This design was run with a modified .lib file in place of the original IHP SG13G2 PDK's. Gate delays, capacitances and power were changed (see the excerpt below), so these are not the results of the original IHP SG13G2. The PDK's .lef, .gds and wire RC files are unchanged.

### config.mk
export PLATFORM = ihp-sg13g2
export DESIGN_NAME = scan_mux
export DESIGN_NICKNAME = d
export VERILOG_FILES = /design/src/rtl/scan_mux_pkg.sv /design/src/rtl/scan_mux_rr_next_sel.sv /design/src/rtl/scan_mux.sv
export SDC_FILE = /design/constraint.sdc
export NUM_CORES = 1
export LEC_CHECK = 0
export BUFFER_PORTS_ARGS = -buffer_cell sg13g2_buf_2
export CORE_MARGIN = 20
export CORE_UTILIZATION = 57
export CTS_CLUSTER_DIAMETER = 80
export CTS_CLUSTER_SIZE = 6
export DETAILED_ROUTE_END_ITERATION = 8
export LIB_FILES = /design/modified/sg13g2_stdcell_typ_1p20V_25C.lib
export PLACE_DENSITY = 0.81
export RECOVER_POWER = 25
export SYNTH_ARGS = -nofsm -noshare
export SYNTH_HDL_FRONTEND = slang
export SYNTH_SLANG_ARGS = --single-unit
### constraint.sdc
create_clock -name clk -period 2.6 [get_ports clk]
set_input_delay 0.26 -clock clk [delete_from_list [all_inputs] [get_ports clk]]
set_output_delay 0.26 -clock clk [all_outputs]
set_load 0.1 [all_outputs]
### src/rtl/scan_mux_pkg.sv
// Shared types and helpers for the scan_mux channel selector.
package scan_mux_pkg;

    // Controller states: direct host select, autonomous scan, scan with no enabled channel
    typedef enum logic [1:0] {
        MANUAL = 2'd0,
        SCAN   = 2'd1,
        NOCH   = 2'd2
    } state_t;

    // Encoding of the mode input
    localparam logic MODE_MANUAL = 1'b0;
    localparam logic MODE_SCAN   = 1'b1;

    // Largest supported channel count and the matching index width
    localparam int MAX_CH    = 64;
    localparam int MAX_SEL_W = 6;

    // Rotate-and-priority-encode: first set bit of mask at or after start,
    // searching upward and wrapping at n_ch-1 -> 0. Returns start when no
    // bit is set. Callers wanting "strictly after" pass start = sel+1.
    function automatic logic [MAX_SEL_W-1:0] next_en(
        input logic [MAX_SEL_W-1:0] start,
        input logic [MAX_CH-1:0]    mask,
        input int                   n_ch
    );
        logic [MAX_SEL_W:0] j;
        logic               found;
        next_en = start;
        found   = 1'b0;
        for (int k = 0; k < MAX_CH; k++) begin
            j = {1'b0, start} + 7'(k);
            if (j >= 7'(n_ch)) begin
                j = j - 7'(n_ch);
            end
            if (!found && (k < n_ch) && mask[j[MAX_SEL_W-1:0]]) begin
                next_en = j[MAX_SEL_W-1:0];
                found   = 1'b1;
            end
        end
    endfunction

endpackage

### src/rtl/scan_mux_rr_next_sel.sv
// Combinational wrap-around finder: next enabled channel at or after i_start.
module rr_next_sel #(
    parameter int N_CH  = 4,
    parameter int SEL_W = $clog2(N_CH)
) (
    input  logic [SEL_W-1:0] i_start,
    input  logic [N_CH-1:0]  i_mask,
    output logic [SEL_W-1:0] o_next
);
    import scan_mux_pkg::*;

    logic [MAX_SEL_W-1:0] w_start_ext;
    logic [MAX_CH-1:0]    w_mask_ext;
    logic [MAX_SEL_W-1:0] w_found;

    // Widen to the package's fixed search width, search, then narrow back
    assign w_start_ext = MAX_SEL_W'(i_start);
    assign w_mask_ext  = MAX_CH'(i_mask);
    assign w_found     = next_en(w_start_ext, w_mask_ext, N_CH);
    assign o_next      = SEL_W'(w_found);

endmodule

### src/rtl/scan_mux.sv
// Registered N:1 channel multiplexer with manual select or autonomous
// dwell-timed scanning of enabled channels, valid/ready on the output.
module scan_mux #(
    parameter  int N_CH    = 4,
    parameter  int WIDTH   = 1,
    parameter  int DWELL_W = 8,
    localparam int SEL_W   = $clog2(N_CH)
) (
    input  logic                    clk,
    input  logic                    rst_n,
    input  logic                    mode,
    input  logic [SEL_W-1:0]        sel_in,
    input  logic                    sel_load,
    input  logic [DWELL_W-1:0]      dwell,
    input  logic [N_CH-1:0]         chan_en,
    input  logic [N_CH*WIDTH-1:0]   d,
    output logic [WIDTH-1:0]        y,
    output logic [SEL_W-1:0]        y_sel,
    output logic                    y_valid,
    input  logic                    y_ready
);
    import scan_mux_pkg::*;

    if (N_CH < 2 || N_CH > MAX_CH) begin : g_bad_n_ch
        $error("scan_mux: N_CH must be in 2..64");
    end

    // Channel count in a width that can be compared against sel_in directly
    localparam logic [SEL_W:0] N_CH_V = (SEL_W+1)'(N_CH);

    state_t               r_state;
    state_t               w_state_nxt;
    logic [SEL_W-1:0]     r_sel;
    logic [SEL_W-1:0]     w_sel_nxt;
    logic [DWELL_W-1:0]   r_cnt;
    logic [DWELL_W-1:0]   w_cnt_nxt;
    logic [WIDTH-1:0]     r_y;
    logic [WIDTH-1:0]     w_y_nxt;
    logic [SEL_W-1:0]     r_y_sel;
    logic [SEL_W-1:0]     w_y_sel_nxt;
    logic                 r_y_valid;
    logic                 w_y_valid_nxt;

    logic                 w_load_ok;
    logic                 w_cap_ok;
    logic                 w_sel_en;
    logic                 w_any_en;
    logic                 w_dwell_done;
    logic [WIDTH-1:0]     w_d_sel;
    logic [SEL_W-1:0]     w_sel_inc;
    logic [SEL_W-1:0]     w_rr_start;
    logic [SEL_W-1:0]     w_rr_next;

    // Out-of-range select values are dropped rather than aliased
    assign w_load_ok    = sel_load && ({1'b0, sel_in} < N_CH_V);
    // A new sample may only replace y once the old one is gone or leaving
    assign w_cap_ok     = !r_y_valid || y_ready;
    assign w_sel_en     = chan_en[r_sel];
    assign w_any_en     = |chan_en;
    // >= so a dwell lowered below the running count still triggers a compare
    assign w_dwell_done = (r_cnt >= dwell);
    assign w_d_sel      = d[int'(r_sel)*WIDTH +: WIDTH];
    assign w_sel_inc    = (r_sel == SEL_W'(N_CH-1)) ? '0 : r_sel + 1'b1;

    // Scan advance searches strictly after sel; leaving NOCH searches from sel itself
    assign w_rr_start = (r_state == NOCH) ? r_sel : w_sel_inc;

    rr_next_sel #(
        .N_CH  (N_CH),
        .SEL_W (SEL_W)
    ) u_rr_next_sel (
        .i_start (w_rr_start),
        .i_mask  (chan_en),
        .o_next  (w_rr_next)
    );

    // Next-state, counter, select and output sample decisions
    always_comb begin
        w_state_nxt   = r_state;
        w_sel_nxt     = w_load_ok ? sel_in : r_sel;
        w_cnt_nxt     = r_cnt;
        w_y_nxt       = r_y;
        w_y_sel_nxt   = r_y_sel;
        w_y_valid_nxt = r_y_valid && !y_ready;

        if (mode == MODE_MANUAL) begin
            // Manual tracking applies from the switching edge; pending scan samples are dropped
            w_state_nxt   = MANUAL;
            w_cnt_nxt     = '0;
            w_y_nxt       = w_d_sel;
            w_y_sel_nxt   = r_sel;
            w_y_valid_nxt = w_sel_en;
        end else begin
            unique case (r_state)
                MANUAL: begin
                    w_state_nxt   = SCAN;
                    w_cnt_nxt     = '0;
                    w_y_valid_nxt = 1'b0;
                end
                SCAN: begin
                    if (!w_any_en) begin
                        w_state_nxt = NOCH;
                        w_cnt_nxt   = '0;
                    end else if (w_load_ok) begin
                        // A host load restarts the dwell and pre-empts any capture
                        w_cnt_nxt = '0;
                    end else if (!w_dwell_done) begin
                        w_cnt_nxt = r_cnt + 1'b1;
                    end else if (w_cap_ok) begin
                        w_cnt_nxt = '0;
                        w_sel_nxt = w_rr_next;
                        if (w_sel_en) begin
                            w_y_nxt       = w_d_sel;
                            w_y_sel_nxt   = r_sel;
                            w_y_valid_nxt = 1'b1;
                        end
                    end
                end
                NOCH: begin
                    w_cnt_nxt = '0;
                    if (w_any_en) begin
                        w_state_nxt = SCAN;
                        if (!w_load_ok) begin
                            w_sel_nxt = w_rr_next;
                        end
                    end
                end
                default: begin
                    w_state_nxt = MANUAL;
                end
            endcase
        end
    end

    // Control state register: FSM state, select and dwell counter
    always_ff @(posedge clk) begin
        if (!rst_n) begin
            r_state <= MANUAL;
            r_sel   <= '0;
            r_cnt   <= '0;
        end else begin
            r_state <= w_state_nxt;
            r_sel   <= w_sel_nxt;
            r_cnt   <= w_cnt_nxt;
        end
    end

    // Output sample register; reset discards any pending sample
    always_ff @(posedge clk) begin
        if (!rst_n) begin
            r_y       <= '0;
            r_y_sel   <= '0;
            r_y_valid <= 1'b0;
        end else begin
            r_y       <= w_y_nxt;
            r_y_sel   <= w_y_sel_nxt;
            r_y_valid <= w_y_valid_nxt;
        end
    end

    assign y       = r_y;
    assign y_sel   = r_y_sel;
    assign y_valid = r_y_valid;

endmodule

### ihp-sg13g2_excerpts/config.mk
# Some lines of ihp-sg13g2/config.mk
# The design's config.mk overrides what is set with ?=.
export DONT_USE_CELLS += \
sg13g2_lgcp_1 \
sg13g2_sighold \
sg13g2_slgcp_1 \
sg13g2_dfrbp_2
export IO_PLACER_V ?= Metal2
export IO_PLACER_H ?= Metal3
export CORE_MARGIN ?= 17.5
export PLACE_DENSITY ?= 0.65
export MIN_ROUTING_LAYER    ?= Metal2
export MAX_ROUTING_LAYER    ?= Metal5
### ihp-sg13g2_excerpts/tech.lef
# Some lines of ihp-sg13g2/lef/sg13g2_tech.lef
LAYER Metal1
  TYPE ROUTING ;
  DIRECTION HORIZONTAL ;
  PITCH 0.42 ;
  WIDTH 0.16 ;
END Metal1
LAYER Metal2
  TYPE ROUTING ;
  DIRECTION VERTICAL ;
  PITCH 0.48 ;
  WIDTH 0.20 ;
END Metal2
LAYER Metal3
  TYPE ROUTING ;
  DIRECTION HORIZONTAL ;
  PITCH 0.42 ;
  WIDTH 0.20 ;
END Metal3
LAYER Metal4
  TYPE ROUTING ;
  DIRECTION VERTICAL ;
  PITCH 0.48 ;
  WIDTH 0.20 ;
END Metal4
LAYER Metal5
  TYPE ROUTING ;
  DIRECTION HORIZONTAL ;
  PITCH 0.42 ;
  WIDTH 0.20 ;
END Metal5
# Some lines of ihp-sg13g2/lef/sg13g2_stdcell.lef
SITE CoreSite
  CLASS CORE ;
  SIZE 0.48 BY 3.78 ;
END CoreSite
### ihp-sg13g2_excerpts/setRC.tcl
# Some lines of ihp-sg13g2/setRC.tcl
# kohm/um and pF/um, for estimates until the routed wires are extracted.
set_layer_rc -layer Metal2 -resistance 2.53519E-03 -capacitance 1.69121E-04
set_layer_rc -layer Metal3 -resistance 1.54329E-03 -capacitance 1.82832E-04
set_layer_rc -layer Metal4 -resistance 6.31424E-04 -capacitance 1.66454E-04
set_layer_rc -layer Metal5 -resistance 6.84051E-04 -capacitance 8.57431E-05
set_wire_rc -signal -resistance 2.07259E-03 -capacitance 1.73072E-04
set_wire_rc -clock -resistance 2.48603E-03 -capacitance 1.44812E-04
### ihp-sg13g2_excerpts/modified/cells.lib
/* modified .lib: these are not the original PDK's values */
/* An excerpt, not the whole library; the values are the modified ones that the flow read. It holds,
   for a selection of cell families, the type with the most instances after synthesis (run 1). It
   also covers part of the worst setup path after layout (run 1). Some of that path's arcs have
   their delay table, with only the index points near the path's slews and loads. Of an arc's
   conditions, only those that set its delay on the path are kept. Further tables are examples, with
   their first few index points only. Everything else is left out. */
/* /design/modified/sg13g2_stdcell_typ_1p20V_25C.lib (modified) */
library (sg13g2_stdcell_typ_1p20V_25C) {
  delay_model : table_lookup;
  capacitive_load_unit (1,pf);
  leakage_power_unit : "1pW";
  time_unit : "1ns";
  voltage_unit : "1V";
  nom_voltage : 1.2;
  power_lut_template (POWER_7x7ds1) {
    variable_1 : input_transition_time;
    variable_2 : total_output_net_capacitance;
  }
  lu_table_template (TIMING_DELAY_7x7ds1) {
    variable_1 : input_net_transition;
    variable_2 : total_output_net_capacitance;
  }
  power_lut_template (passive_POWER_7x1ds1) {
    variable_1 : input_transition_time;
  }
  cell (sg13g2_a21oi_1) {
    area : 9.072;
    cell_leakage_power : 194.611;
    pin (Y) {
      direction : "output";
      function : "!((A1*A2)+B1)";
      max_capacitance : 0.3;
    }
    pin (A1) {
      direction : "input";
      capacitance : 0.00274267;
      rise_capacitance : 0.00271719;
      fall_capacitance : 0.00276815;
    }
    pin (A2) {
      direction : "input";
      capacitance : 0.00277504;
      rise_capacitance : 0.0028172;
      fall_capacitance : 0.00273288;
    }
    pin (B1) {
      direction : "input";
      capacitance : 0.00261924;
      rise_capacitance : 0.00268341;
      fall_capacitance : 0.00255509;
    }
  }
  cell (sg13g2_a22oi_1) {
    area : 10.8486;
    pin (Y) {
      direction : "output";
      function : "!((A1*A2)+(B1*B2))";
      max_capacitance : 0.3;
      timing () {
        related_pin : "B2";
        timing_sense : negative_unate;
        timing_type : combinational;
        when : "(A1 * !A2)";
        cell_rise (TIMING_DELAY_7x7ds1) {
          index_1 ("0.0186, 0.0966");
          index_2 ("0.001, 0.0234");
          values ( \
            "0.0537645, 0.199421", \
            "0.0843901, 0.238318" \
          );
        }
      }
    }
    pin (A1) {
      direction : "input";
      capacitance : 0.00282429;
      rise_capacitance : 0.00280332;
      fall_capacitance : 0.00284525;
    }
    pin (A2) {
      direction : "input";
      capacitance : 0.00281708;
      rise_capacitance : 0.00286382;
      fall_capacitance : 0.00277034;
    }
    pin (B1) {
      direction : "input";
      capacitance : 0.00276446;
      rise_capacitance : 0.0028893;
      fall_capacitance : 0.00263964;
    }
    pin (B2) {
      direction : "input";
      capacitance : 0.002744;
      rise_capacitance : 0.0028017;
      fall_capacitance : 0.00268632;
    }
  }
  cell (sg13g2_and2_1) {
    area : 9.072;
    cell_leakage_power : 269.716;
    pin (X) {
      direction : "output";
      function : "(A*B)";
      max_capacitance : 0.3;
      timing () {
        related_pin : "A";
        timing_sense : positive_unate;
        timing_type : combinational;
        cell_rise (TIMING_DELAY_7x7ds1) {
          index_1 ("0.0186, 0.0966");
          index_2 ("0.001, 0.0234");
          values ( \
            "0.106739, 0.217482", \
            "0.158564, 0.270874" \
          );
        }
      }
    }
    pin (A) {
      direction : "input";
      capacitance : 0.00236458;
      rise_capacitance : 0.00236626;
      fall_capacitance : 0.00236289;
    }
    pin (B) {
      direction : "input";
      capacitance : 0.00235859;
      rise_capacitance : 0.00240823;
      fall_capacitance : 0.00230895;
    }
  }
  cell (sg13g2_buf_8) {
    area : 23.5872;
    cell_leakage_power : 1226.06;
    pin (X) {
      direction : "output";
      function : "A";
      max_capacitance : 2.4;
      timing () {
        related_pin : "A";
        timing_sense : positive_unate;
        timing_type : combinational;
        cell_rise (TIMING_DELAY_7x7ds1) {
          index_1 ("0.0186, 0.0966, 0.174");
          index_2 ("0.001, 0.1872, 0.312");
          values ( \
            "0.0877165, 0.202076, 0.270947", \
            "0.147075, 0.263281, 0.331918", \
            "0.185693, 0.304982, 0.373472" \
          );
        }
      }
    }
    pin (A) {
      direction : "input";
      capacitance : 0.00616736;
      rise_capacitance : 0.00627037;
      fall_capacitance : 0.00606436;
    }
  }
  cell (sg13g2_dfrbpq_1) {
    area : 48.9888;
    cell_leakage_power : 735.143;
    pin (Q) {
      direction : "output";
      function : "IQ";
      max_capacitance : 0.3;
      timing () {
        related_pin : "CLK";
        timing_sense : non_unate;
        timing_type : rising_edge;
        cell_rise (TIMING_DELAY_7x7ds1) {
          index_1 ("0.0186, 0.0966");
          index_2 ("0.001, 0.0234, 0.039");
          values ( \
            "0.207895, 0.294669, 0.35228", \
            "0.257864, 0.345404, 0.403168" \
          );
        }
      }
    }
    pin (CLK) {
      direction : "input";
      capacitance : 0.00204956;
      rise_capacitance : 0.00219732;
      fall_capacitance : 0.00187718;
      internal_power () {
        rise_power (passive_POWER_7x1ds1) {
          index_1 ("0.0186, 0.0966");
          values ( \
            "0.0187796, 0.0181228" \
          );
        }
      }
    }
    pin (D) {
      direction : "input";
      capacitance : 0.00105052;
      rise_capacitance : 0.00104305;
      fall_capacitance : 0.00105799;
    }
    pin (RESET_B) {
      direction : "input";
      capacitance : 0.00376413;
      rise_capacitance : 0.00377148;
      fall_capacitance : 0.003758;
    }
    ff (IQ,IQN) {
      clear : "RESET_B'";
      clocked_on : "CLK";
      next_state : "D";
    }
  }
  cell (sg13g2_inv_1) {
    area : 5.4432;
    cell_leakage_power : 86.3144;
    pin (Y) {
      direction : "output";
      function : "!(A)";
      max_capacitance : 0.3;
      timing () {
        related_pin : "A";
        timing_sense : negative_unate;
        timing_type : combinational;
        cell_rise (TIMING_DELAY_7x7ds1) {
          index_1 ("0.0186, 0.0966");
          index_2 ("0.001, 0.0234, 0.039");
          values ( \
            "0.0331092, 0.136684, 0.206301", \
            "0.0641318, 0.20508, 0.277471" \
          );
        }
      }
    }
    pin (A) {
      direction : "input";
      capacitance : 0.00289612;
      rise_capacitance : 0.00294839;
      fall_capacitance : 0.00284387;
    }
  }
  cell (sg13g2_mux2_1) {
    area : 18.144;
    cell_leakage_power : 278.363;
    pin (X) {
      direction : "output";
      function : "(!S*A0)+(S*A1)";
      max_capacitance : 0.3;
    }
    pin (A0) {
      direction : "input";
      capacitance : 0.00272494;
      rise_capacitance : 0.00276655;
      fall_capacitance : 0.00268332;
    }
    pin (A1) {
      direction : "input";
      capacitance : 0.00282692;
      rise_capacitance : 0.00286836;
      fall_capacitance : 0.00278547;
    }
    pin (S) {
      direction : "input";
      capacitance : 0.0049493;
      rise_capacitance : 0.00499466;
      fall_capacitance : 0.00490395;
    }
  }
  cell (sg13g2_mux2_2) {
    area : 19.9584;
    pin (X) {
      direction : "output";
      function : "(!S*A0)+(S*A1)";
      max_capacitance : 0.6;
      timing () {
        related_pin : "S";
        timing_sense : negative_unate;
        timing_type : combinational;
        when : "(A0 * !A1)";
        cell_fall (TIMING_DELAY_7x7ds1) {
          index_1 ("0.174, 0.3294, 0.6408");
          index_2 ("0.001, 0.0468");
          values ( \
            "0.246818, 0.337267", \
            "0.282056, 0.372455", \
            "0.333489, 0.423717" \
          );
        }
      }
    }
    pin (A0) {
      direction : "input";
      capacitance : 0.00271664;
      rise_capacitance : 0.00275532;
      fall_capacitance : 0.00267795;
    }
    pin (A1) {
      direction : "input";
      capacitance : 0.00281776;
      rise_capacitance : 0.00285658;
      fall_capacitance : 0.00277895;
    }
    pin (S) {
      direction : "input";
      capacitance : 0.00494134;
      rise_capacitance : 0.00498683;
      fall_capacitance : 0.00489584;
    }
  }
  cell (sg13g2_nand2_1) {
    area : 7.2576;
    cell_leakage_power : 117.806;
    pin (Y) {
      direction : "output";
      function : "!(A*B)";
      max_capacitance : 0.3;
      timing () {
        related_pin : "A";
        timing_sense : negative_unate;
        timing_type : combinational;
        cell_rise (TIMING_DELAY_7x7ds1) {
          index_1 ("0.0186, 0.0966, 0.174");
          index_2 ("0.001, 0.0234, 0.039");
          values ( \
            "0.022718, 0.0868603, 0.130096", \
            "0.0437056, 0.129513, 0.174291", \
            "0.0541793, 0.163308, 0.213434" \
          );
        }
      }
    }
    pin (A) {
      direction : "input";
      capacitance : 0.00239532;
      rise_capacitance : 0.00242994;
      fall_capacitance : 0.0023607;
    }
    pin (B) {
      direction : "input";
      capacitance : 0.00247184;
      rise_capacitance : 0.0025697;
      fall_capacitance : 0.00237397;
    }
  }
  cell (sg13g2_nor2_1) {
    area : 7.2576;
    cell_leakage_power : 88.7281;
    pin (Y) {
      direction : "output";
      function : "!(A+B)";
      max_capacitance : 0.3;
      internal_power () {
        related_pin : "B";
        rise_power (POWER_7x7ds1) {
          index_1 ("0.0186, 0.0966");
          index_2 ("0.001, 0.0234");
          values ( \
            "0.00343525, 0.00407778", \
            "0.00330696, 0.00368824" \
          );
        }
      }
    }
    pin (A) {
      direction : "input";
      capacitance : 0.00301027;
      rise_capacitance : 0.00298206;
      fall_capacitance : 0.00303849;
    }
    pin (B) {
      direction : "input";
      capacitance : 0.00288987;
      rise_capacitance : 0.00296284;
      fall_capacitance : 0.00281689;
    }
  }
  cell (sg13g2_nor2b_2) {
    area : 12.7008;
    pin (Y) {
      direction : "output";
      function : "!(A+!B_N)";
      max_capacitance : 0.6;
      timing () {
        related_pin : "B_N";
        timing_sense : positive_unate;
        timing_type : combinational;
        cell_rise (TIMING_DELAY_7x7ds1) {
          index_1 ("0.0186, 0.0966, 0.174");
          index_2 ("0.001, 0.0468, 0.078");
          values ( \
            "0.114694, 0.312414, 0.443519", \
            "0.170213, 0.368105, 0.499627", \
            "0.207072, 0.406122, 0.537592" \
          );
        }
      }
    }
    pin (A) {
      direction : "input";
      capacitance : 0.00561493;
      rise_capacitance : 0.0057697;
      fall_capacitance : 0.00546018;
    }
    pin (B_N) {
      direction : "input";
      capacitance : 0.00265367;
      rise_capacitance : 0.00269777;
      fall_capacitance : 0.00260956;
    }
  }
  cell (sg13g2_o21ai_1) {
    area : 9.072;
    cell_leakage_power : 192.493;
    pin (Y) {
      direction : "output";
      function : "!((A1+A2)*B1)";
      max_capacitance : 0.3;
      timing () {
        related_pin : "A1";
        timing_sense : negative_unate;
        timing_type : combinational;
        cell_rise (TIMING_DELAY_7x7ds1) {
          index_1 ("0.0186, 0.0966");
          index_2 ("0.001, 0.0234, 0.039");
          values ( \
            "0.0721888, 0.241517, 0.357463", \
            "0.102976, 0.276515, 0.392766" \
          );
        }
      }
      internal_power () {
        related_pin : "B1";
        rise_power (POWER_7x7ds1) {
          index_1 ("0.0186, 0.0966, 0.174");
          index_2 ("0.001, 0.0234");
          values ( \
            "0.00248564, 0.00323941", \
            "0.00226054, 0.00289299", \
            "0.00247817, 0.00268068" \
          );
        }
      }
    }
    pin (A1) {
      direction : "input";
      capacitance : 0.00269724;
      rise_capacitance : 0.00277134;
      fall_capacitance : 0.00262314;
    }
    pin (A2) {
      direction : "input";
      capacitance : 0.00267248;
      rise_capacitance : 0.00282203;
      fall_capacitance : 0.00252293;
    }
    pin (B1) {
      direction : "input";
      capacitance : 0.0025677;
      rise_capacitance : 0.0026397;
      fall_capacitance : 0.00249571;
    }
  }
  cell (sg13g2_or2_2) {
    area : 10.8864;
    pin (X) {
      direction : "output";
      function : "(A+B)";
      max_capacitance : 0.6;
      timing () {
        related_pin : "B";
        timing_sense : positive_unate;
        timing_type : combinational;
        cell_fall (TIMING_DELAY_7x7ds1) {
          index_1 ("0.0186, 0.0966");
          index_2 ("0.001, 0.0468, 0.078");
          values ( \
            "0.164487, 0.277608, 0.331651", \
            "0.213925, 0.327398, 0.381888" \
          );
        }
      }
    }
    pin (A) {
      direction : "input";
      capacitance : 0.00189119;
      rise_capacitance : 0.00188216;
      fall_capacitance : 0.00190022;
    }
    pin (B) {
      direction : "input";
      capacitance : 0.0017584;
      rise_capacitance : 0.00179874;
      fall_capacitance : 0.00171804;
    }
  }
  cell (sg13g2_or4_1) {
    area : 14.5152;
    cell_leakage_power : 224.637;
    pin (X) {
      direction : "output";
      function : "(A+B+C+D)";
      max_capacitance : 0.3;
      timing () {
        related_pin : "D";
        timing_sense : positive_unate;
        timing_type : combinational;
        cell_fall (TIMING_DELAY_7x7ds1) {
          index_1 ("0.0186, 0.0966");
          index_2 ("0.001, 0.0234, 0.039");
          values ( \
            "0.202632, 0.327512, 0.387842", \
            "0.239869, 0.365259, 0.425042" \
          );
        }
      }
    }
    pin (A) {
      direction : "input";
      capacitance : 0.00199264;
      rise_capacitance : 0.00200279;
      fall_capacitance : 0.0019825;
    }
    pin (B) {
      direction : "input";
      capacitance : 0.00192281;
      rise_capacitance : 0.00194983;
      fall_capacitance : 0.00189579;
    }
    pin (C) {
      direction : "input";
      capacitance : 0.00189758;
      rise_capacitance : 0.00193683;
      fall_capacitance : 0.00185833;
    }
    pin (D) {
      direction : "input";
      capacitance : 0.00183436;
      rise_capacitance : 0.00191466;
      fall_capacitance : 0.00175407;
    }
  }
  cell (sg13g2_tiehi) {
    area : 7.2576;
    cell_leakage_power : 88.2605;
    pin (L_HI) {
      direction : "output";
      function : "1";
    }
  }
  cell (sg13g2_xnor2_1) {
    area : 14.5152;
    pin (Y) {
      direction : "output";
      function : "!(A^B)";
      max_capacitance : 0.3;
      timing () {
        related_pin : "B";
        timing_sense : non_unate;
        timing_type : combinational;
        cell_rise (TIMING_DELAY_7x7ds1) {
          index_1 ("0.0186, 0.0966, 0.174");
          index_2 ("0.0234, 0.039, 0.0648");
          values ( \
            "0.167595, 0.251317, 0.389537", \
            "0.201087, 0.285078, 0.423409", \
            "0.232962, 0.317854, 0.456198" \
          );
        }
      }
    }
    pin (A) {
      direction : "input";
      capacitance : 0.00550935;
      rise_capacitance : 0.00554188;
      fall_capacitance : 0.00547683;
    }
    pin (B) {
      direction : "input";
      capacitance : 0.00498654;
      rise_capacitance : 0.00500742;
      fall_capacitance : 0.00496567;
    }
  }
  cell (sg13g2_xor2_1) {
    area : 14.5152;
    cell_leakage_power : 253.199;
    pin (X) {
      direction : "output";
      function : "(A^B)";
      max_capacitance : 0.3;
    }
    pin (A) {
      direction : "input";
      capacitance : 0.00563036;
      rise_capacitance : 0.00569738;
      fall_capacitance : 0.00556334;
    }
    pin (B) {
      direction : "input";
      capacitance : 0.0050329;
      rise_capacitance : 0.00511243;
      fall_capacitance : 0.00495336;
    }
  }
}
# results with the modified .lib
Cells and area after synthesis (run 1), for the excerpt's cell types
cells by type
  library cell                   count  area of all instances (µm²)
  nor2_1                         20     145.2
  o21ai_1                        17     154.2
  dfrbpq_1                       16     783.8
  nand2_1                        16     116.1
  a21oi_1                        15     136.1
  inv_1                          10     54.4
  mux2_1                         6      108.9
  and2_1                         5      45.4
  buf_8                          4      94.3
  a22oi_1                        4      43.4
  xor2_1                         3      43.5
  mux2_2                         2      39.9
  or4_1                          2      29.0
  xnor2_1                        2      29.0
  or2_2                          2      21.8
  nor2b_2                        1      12.7
  tiehi                          1      7.3
  types not in the excerpt (16)  54     680.4
  all cells                      180    2545.5

Cell delays on the worst setup path of the routed design (run 1)
Extracted parasitics: loads include the wires, and delays are computed at the effective capacitance, not at the whole load.

start of the path
  path kind = register to register
  launch clock arrival = 0.2956 ns

arc by arc
  library cell  pins    transitions  input wire delay (ns)  input slew (ns)  fanout  output load (pF)  cell delay (ns)
  dfrbpq_1      CLK->Q  rise->rise   0.0000                 0.0869           6       0.0203            0.3270
  nor2b_2       B_N->Y  rise->rise   0.0003                 0.1197           5       0.0218            0.2711
  xnor2_1       B->Y    rise->rise   0.0003                 0.1698           6       0.0402            0.3224
  mux2_2        S->X    rise->fall   0.0001                 0.3308           3       0.0108            0.3015
  or2_2         B->X    fall->fall   0.0001                 0.0547           1       0.0037            0.1940
  a22oi_1       B2->Y   fall->rise   0.0000                 0.0495           1       0.0073            0.1077
  xor2_1        B->X    rise->fall   0.0001                 0.1102           2       0.0060            0.0896
  or4_1         D->X    fall->fall   0.0000                 0.0664           1       0.0039            0.2415
  a21oi_1       A1->Y   fall->rise   0.0000                 0.0641           1       0.0025            0.0780

at the end point
  data arrival time = 2.2292 ns
  required time = 2.7259 ns
  slack = 0.4967 ns

# results with the modified .lib
==> impl_metrics.toml, run 1 <==
[pwr]
p_sw_mw = 0.0938
p_comb_share_pct = 11.9
ir_drop_mv = 1.94
p_clk_share_pct = 11.2
switching_share_pct = 12.7
p_int_mw = 0.647
seqPwrFrac_pct = 77.0
powerDensity_mw_per_mm2 = 264
total_power_mw = 0.741
power_leakage_nw = 126

[sta]
hold_viol = 0
fin_ws_ns = 0.497
rsz0062_at_grt = "false"
tightest_slew_ns = 0.658
finalCritPeriodShare_pct = 80.9
maxClockFrequency_ghz = 0.475
relSlewSlack_pct = 73.8
tns_ns = 0
setup_viol_count_final = 0
period_needed_ns = 2.10
drv_fanout = 0
hold_ws_ns = 0.259
clock_skew_ns = 0.0150
drv_slew = 0

[min_path]
min_from = "rst_n"
hp-class = "in2reg"

[placed_design]
gp_congestion = 0.475
placed_cells = 219
io_buffers = 26
dpl.hpwl_um = 3900
pre_cts_ws_ns = 0.499

[route]
num_vias = 1357
avgViaCountPerCell = 6.06
detail_route.first_pass.iterations = 4
wl_per_cell_um = 21.4
drc = 0
drtAntennaViolNets = 0
wl_um = 4800
drtIter0Drc = 111

[synth]
synth_ff_type = "dfrbpq_1"
synth_mux_area_share_pct = 10.3
yosysWarnings = 1
synth_compound_area_share_pct = 18.6
synth_cells = 180
synthXorXnorAreaFrac_pct = 2.85
avgSynthCellArea_um2 = 14.1
synth_area_mm2 = 0.00255
synth.distinct_cells = 33
synthSimpleGateAreaFrac_pct = 28.4
synth_comb_area_leader = "simple AND/OR/NAND/NOR gates"
seq_area_frac_synth_pct = 30.8
ys_ff_latch = 16

[finish]
final_nets = 249
stdcell_count = 224
diodes = 0
layout-drive-gt1-share_pct = 14.3
area_growth_syn_to_layout_pct = 10.3

[floorplan]
coreArea_mm2 = 0.00401
die_w_um = 107
pin_count = 27
die_h_um = 107
start_util_pct = 63.5
dieArea_mm2 = 0.0114
n_tap_cell = 0
rows = 16

[cts]
postCtsSetupBuffers = 0
cts_buffer_depth = 2
clk_pin_slew_ns = 0.09
clock-sinks = 16
clock_latency_ns = 0.30
cts-hold-fix-buffers = 0
root_buffer = "buf_2"
cts-resized-gates = 0
cts_tree = "done"
cts_made_buffers = 5
cts-htree-levels = 2

[grt]
grt_pass1_wl_um = 7700
grt_pass1_vias = 1305
grt_max_degree = 9
gr-usage-all-layers_pct = 6.13
antenna_found_initial = 0
gr-total-overflow = 0

[setup_path]
end_kind = "flop"
critical_path.max_fanout = 6
path_class = "reg2reg"
reg2reg_from = "r_state[1]"
crit_family = "simple AND/OR/NAND/NOR gates"
timing.critical_path.from = "r_state[1]"
cp_data_required_time_ns = 2.73
critPathMaxStageDelay_ns = 0.33
cp-start-kind = "flop"
critPathSlowestCell = "dfrbpq_1"
critPathBufInv = 0
worstPathArrival_ns = 2.23
path_cells = "nor2b_2 -> xnor2_1 -> mux2_2 -> or2_2 -> a22oi_1 -> xor2_1 -> or4_1 -> a21oi_1"

[flow_run]
maxCapViolCount = 0

[status]
outcome = "finished, final reports clean"
[registers in the layout, summed over array words and instances, names as in the netlist]
| signal | flops |
|---|---|
| y | 1 |
| y_valid | 1 |
| r_cnt | 8 |
| y_sel | 2 |
| r_sel | 2 |
| r_state | 2 |
[cells by family after synthesis]
kind of cell    count (synthesis)
simple gates                   81
compound gates                 46
buf+inv                        20
flops                          16
mux                            11
xor+xnor                        5
other cells                     1
[final cells by class]
type                       instances  area (um2)
multi-input combinational        143        1520
clock buffer                       5        45.4
inverter                          10        54.4
timing repair buffer              34         287
tie                               16         116
fill                             223        1200
sequential                        16         784
[synthesized netlist by cell type, types with 3 or more instances]
cell,instances,area (um2)
nand2b_1,9,81.6
a221oi_1,7,102
a22oi_1,4,43.4
nand2_1,16,116
nor2b_1,10,90.7
buf_8,4,94.3
and2_1,5,45.4
a21oi_1,15,136
a21o_1,3,38.1
mux2_1,6,109
nor2_1,20,145
mux4_1,3,114
nor3_1,5,45.4
buf_4,4,58.1
xor2_1,3,43.5
dfrbpq_1,16,784
inv_1,10,54.4
o21ai_1,17,154
[tightest hold or removal path: stages]
cell and delay [ns]:
buf_2 0.14, o21ai_1 0.07, a21oi_1 0.04
[path summary, 6_finish.rpt]
check	end	slack (ns)	depth (start not counted)
setup reg to reg	r_sel[0]	0.50	8
hold reg to reg	r_cnt[4]	0.43	2
hold / removal	r_sel[0]	0.26	3
setup / recovery	r_sel[0]	0.50	8
[routing by layer]
layer	global-route usage (%)	wire, um	up-vias	part of all wire [%]
Metal5	0	27	-	0.56
Metal4	0.218	154	8	3.2
Metal3	8.98	1980	45	41
Metal2	16.3	2640	589	55
Metal1	-	-	715	-
[layout by cell type, fill, tap and decap left out, drive strengths merged, types with 4 or more instances in the layout]
cell type and n:
o21ai 17, inv 10, nand2b 9, buf 39, nor2 20, nor2b 11
mux2 8, a22oi 4, a21oi 15, and2 5, tiehi 16, dfrbpq 16
nor3 5, a221oi 7, nand2 16
[power by group through the flow]
stage	registers [mW]	logic (mW)	clock network, mW
2_1_floorplan	0.589	0.0649	0
5_1_grt	0.569	0.0949	0.0947
4_1_cts	0.570	0.0877	0.0840
3_5_place_dp	0.583	0.0876	0
3_3_place_gp	0.583	0.0844	0
6_report	0.570	0.0878	0.0826
[through the flow]
stage          util, %  area [um2]
2_1_floorplan        -        2650
3_3_place_gp      69.4        2780
3_5_place_dp      69.4        2780
4_1_cts           70.5        2830
5_1_grt           70.1        2810
6_report          70.1        2810
Note: power is estimated with default switching activity, not from simulation.
==> inputs of run 2 (changes only) <==
==> constraint.sdc (replaced) <==
create_clock -name clk -period 2.2 [get_ports clk]
set_input_delay 0.22 -clock clk [delete_from_list [all_inputs] [get_ports clk]]
set_output_delay 0.22 -clock clk [all_outputs]
set_load 0.1 [all_outputs]
# results with the modified .lib
==> run 2 against run 1 <==
  * Clock skew grew 0.0049 ns
  * Wire length grew 4.9%
  * Maximum frequency grew 2.6%
  * First-iteration DRC count shrank 26%
  * Global-route usage grew 0.42 points
  * Critical path depth is the same
  * Count of clock-buffer cells in the layout is the same
==> impl_metrics.toml, run 2 (synthesis results as in run 1) <==
[sta]
tightest_slew_ns = 0.658
tns_ns = 0
rsz0062_at_grt = "false"
drv_slew = 0
drv_fanout = 0
maxClockFrequency_ghz = 0.488
period_needed_ns = 2.05
hold_viol = 0
setup_viol_count_final = 0
finalCritPeriodShare_pct = 93.2
clock_skew_ns = 0.0199
relSlewSlack_pct = 73.8
hold_ws_ns = 0.207

[cts]
clock_latency_ns = 0.30
cts_made_buffers = 5
cts_tree = "done"
cts_buffer_depth = 2
cts-hold-fix-buffers = 0
clock-sinks = 16
root_buffer = "buf_2"
clk_pin_slew_ns = 0.07
cts-htree-levels = 2

[floorplan]
die_h_um = 107
rows = 16
coreArea_mm2 = 0.00401
start_util_pct = 63.5
dieArea_mm2 = 0.0114
die_w_um = 107
n_tap_cell = 0
pin_count = 27

[finish]
regMostFlops = "r_cnt"
largest_register_ff_count = 8
layout_commonest_cell = "buf_2"
final_nets = 251
area_growth_syn_to_layout_pct = 11.0
stdcell_count = 226
diodes = 0
layout-drive-gt1-share_pct = 15.0
final_cell_mix = "29 x buf_2, 20 x nor2_1, 17 x o21ai_1"

[route]
drtAntennaViolNets = 0
drtIter0Drc = 82
avgViaCountPerCell = 6.10
detail_route.first_pass.iterations = 4
drc = 0
wl_per_cell_um = 22.3
wl_um = 5040
num_vias = 1379

[setup_path]
path_class = "reg2reg"
end_kind = "flop"
worstPathArrival_ns = 2.18
cp-start-kind = "flop"
critical_path.max_fanout = 6
cp_data_required_time_ns = 2.33

[grt]
grt_pass1_vias = 1339
grt_pass1_wl_um = 8110
gr-usage-all-layers_pct = 6.55
grt_max_degree = 9
gr-total-overflow = 0
antenna_found_initial = 0

[placed_design]
placed_cells = 219
io_buffers = 26
dpl.hpwl_um = 4090
gp_congestion = 0.475

[status]
outcome = "finished, final reports clean"

[pwr]
total_power_mw = 0.875
powerDensity_mw_per_mm2 = 310
power_leakage_nw = 126
ir_drop_mv = 2.11

[min_path]
hp-class = "in2reg"

[flow_run]
maxCapViolCount = 0
==> run 2: worst paths after layout <==
path                            startpoint       end  cells after the start  slack (ns)
worst max register to register  r_state[1]  r_sel[0]                      8        0.15
worst min-delay path                 rst_n  r_sel[0]                      3        0.21
worst min register to register    r_cnt[6]  r_cnt[6]                      1        0.42
worst max-delay path            r_state[1]  r_sel[0]                      8        0.15
==> run 2: worst max-delay path, stage by stage (launching register included) <==
cell	delay, ns
dfrbpq_1	0.31
nor2b_2	0.27
xnor2_1	0.32
mux2_2	0.30
or2_2	0.19
a22oi_1	0.10
xor2_1	0.09
or4_1	0.24
a21oi_1	0.08
==> run 2: per-layer routing <==
metal	vias to the layer above	GRT usage (%)	routed length, um	share of wire, %
Metal1	721	-	-	-
Metal2	627	17.5	2810	56
Metal4	0	0	127	2.5
Metal3	31	9.73	2100	42
Metal5	-	0	0	0
==> run 2: where the power goes <==
part / internal (mW) / switching, mW / total [mW]
clock network: 0.0395 / 0.0545 / 0.0941
logic: 0.0547 / 0.0507 / 0.105
registers: 0.672 / 0.00341 / 0.675
==> run 2: cell type report <==
cell class | count | area [um2]
multi-input combinational | 143 | 1520
tie | 16 | 116
fill | 213 | 1180
timing repair buffer | 36 | 305
clock buffer | 5 | 45.4
inverter | 10 | 54.4
sequential | 16 | 784
==> run 2: through the flow <==
step	instance area [um2]	util, %	worst slack, ns
global route	2830	70.5	0.00850
floorplan	2650	-	0.351
CTS	2830	70.5	0.167
detailed placement	2780	69.4	0.187
finish	2830	70.5	0.150
global placement	2780	69.4	0.224
==> run 2: timing repair <==
| item | 4_1_cts | 5_1_grt |
|---|---|---|
| endpoints found under the setup margin | 0 | 4 |
| resized for setup | 0 | 1 |
| setup buffers | 0 | 2 |
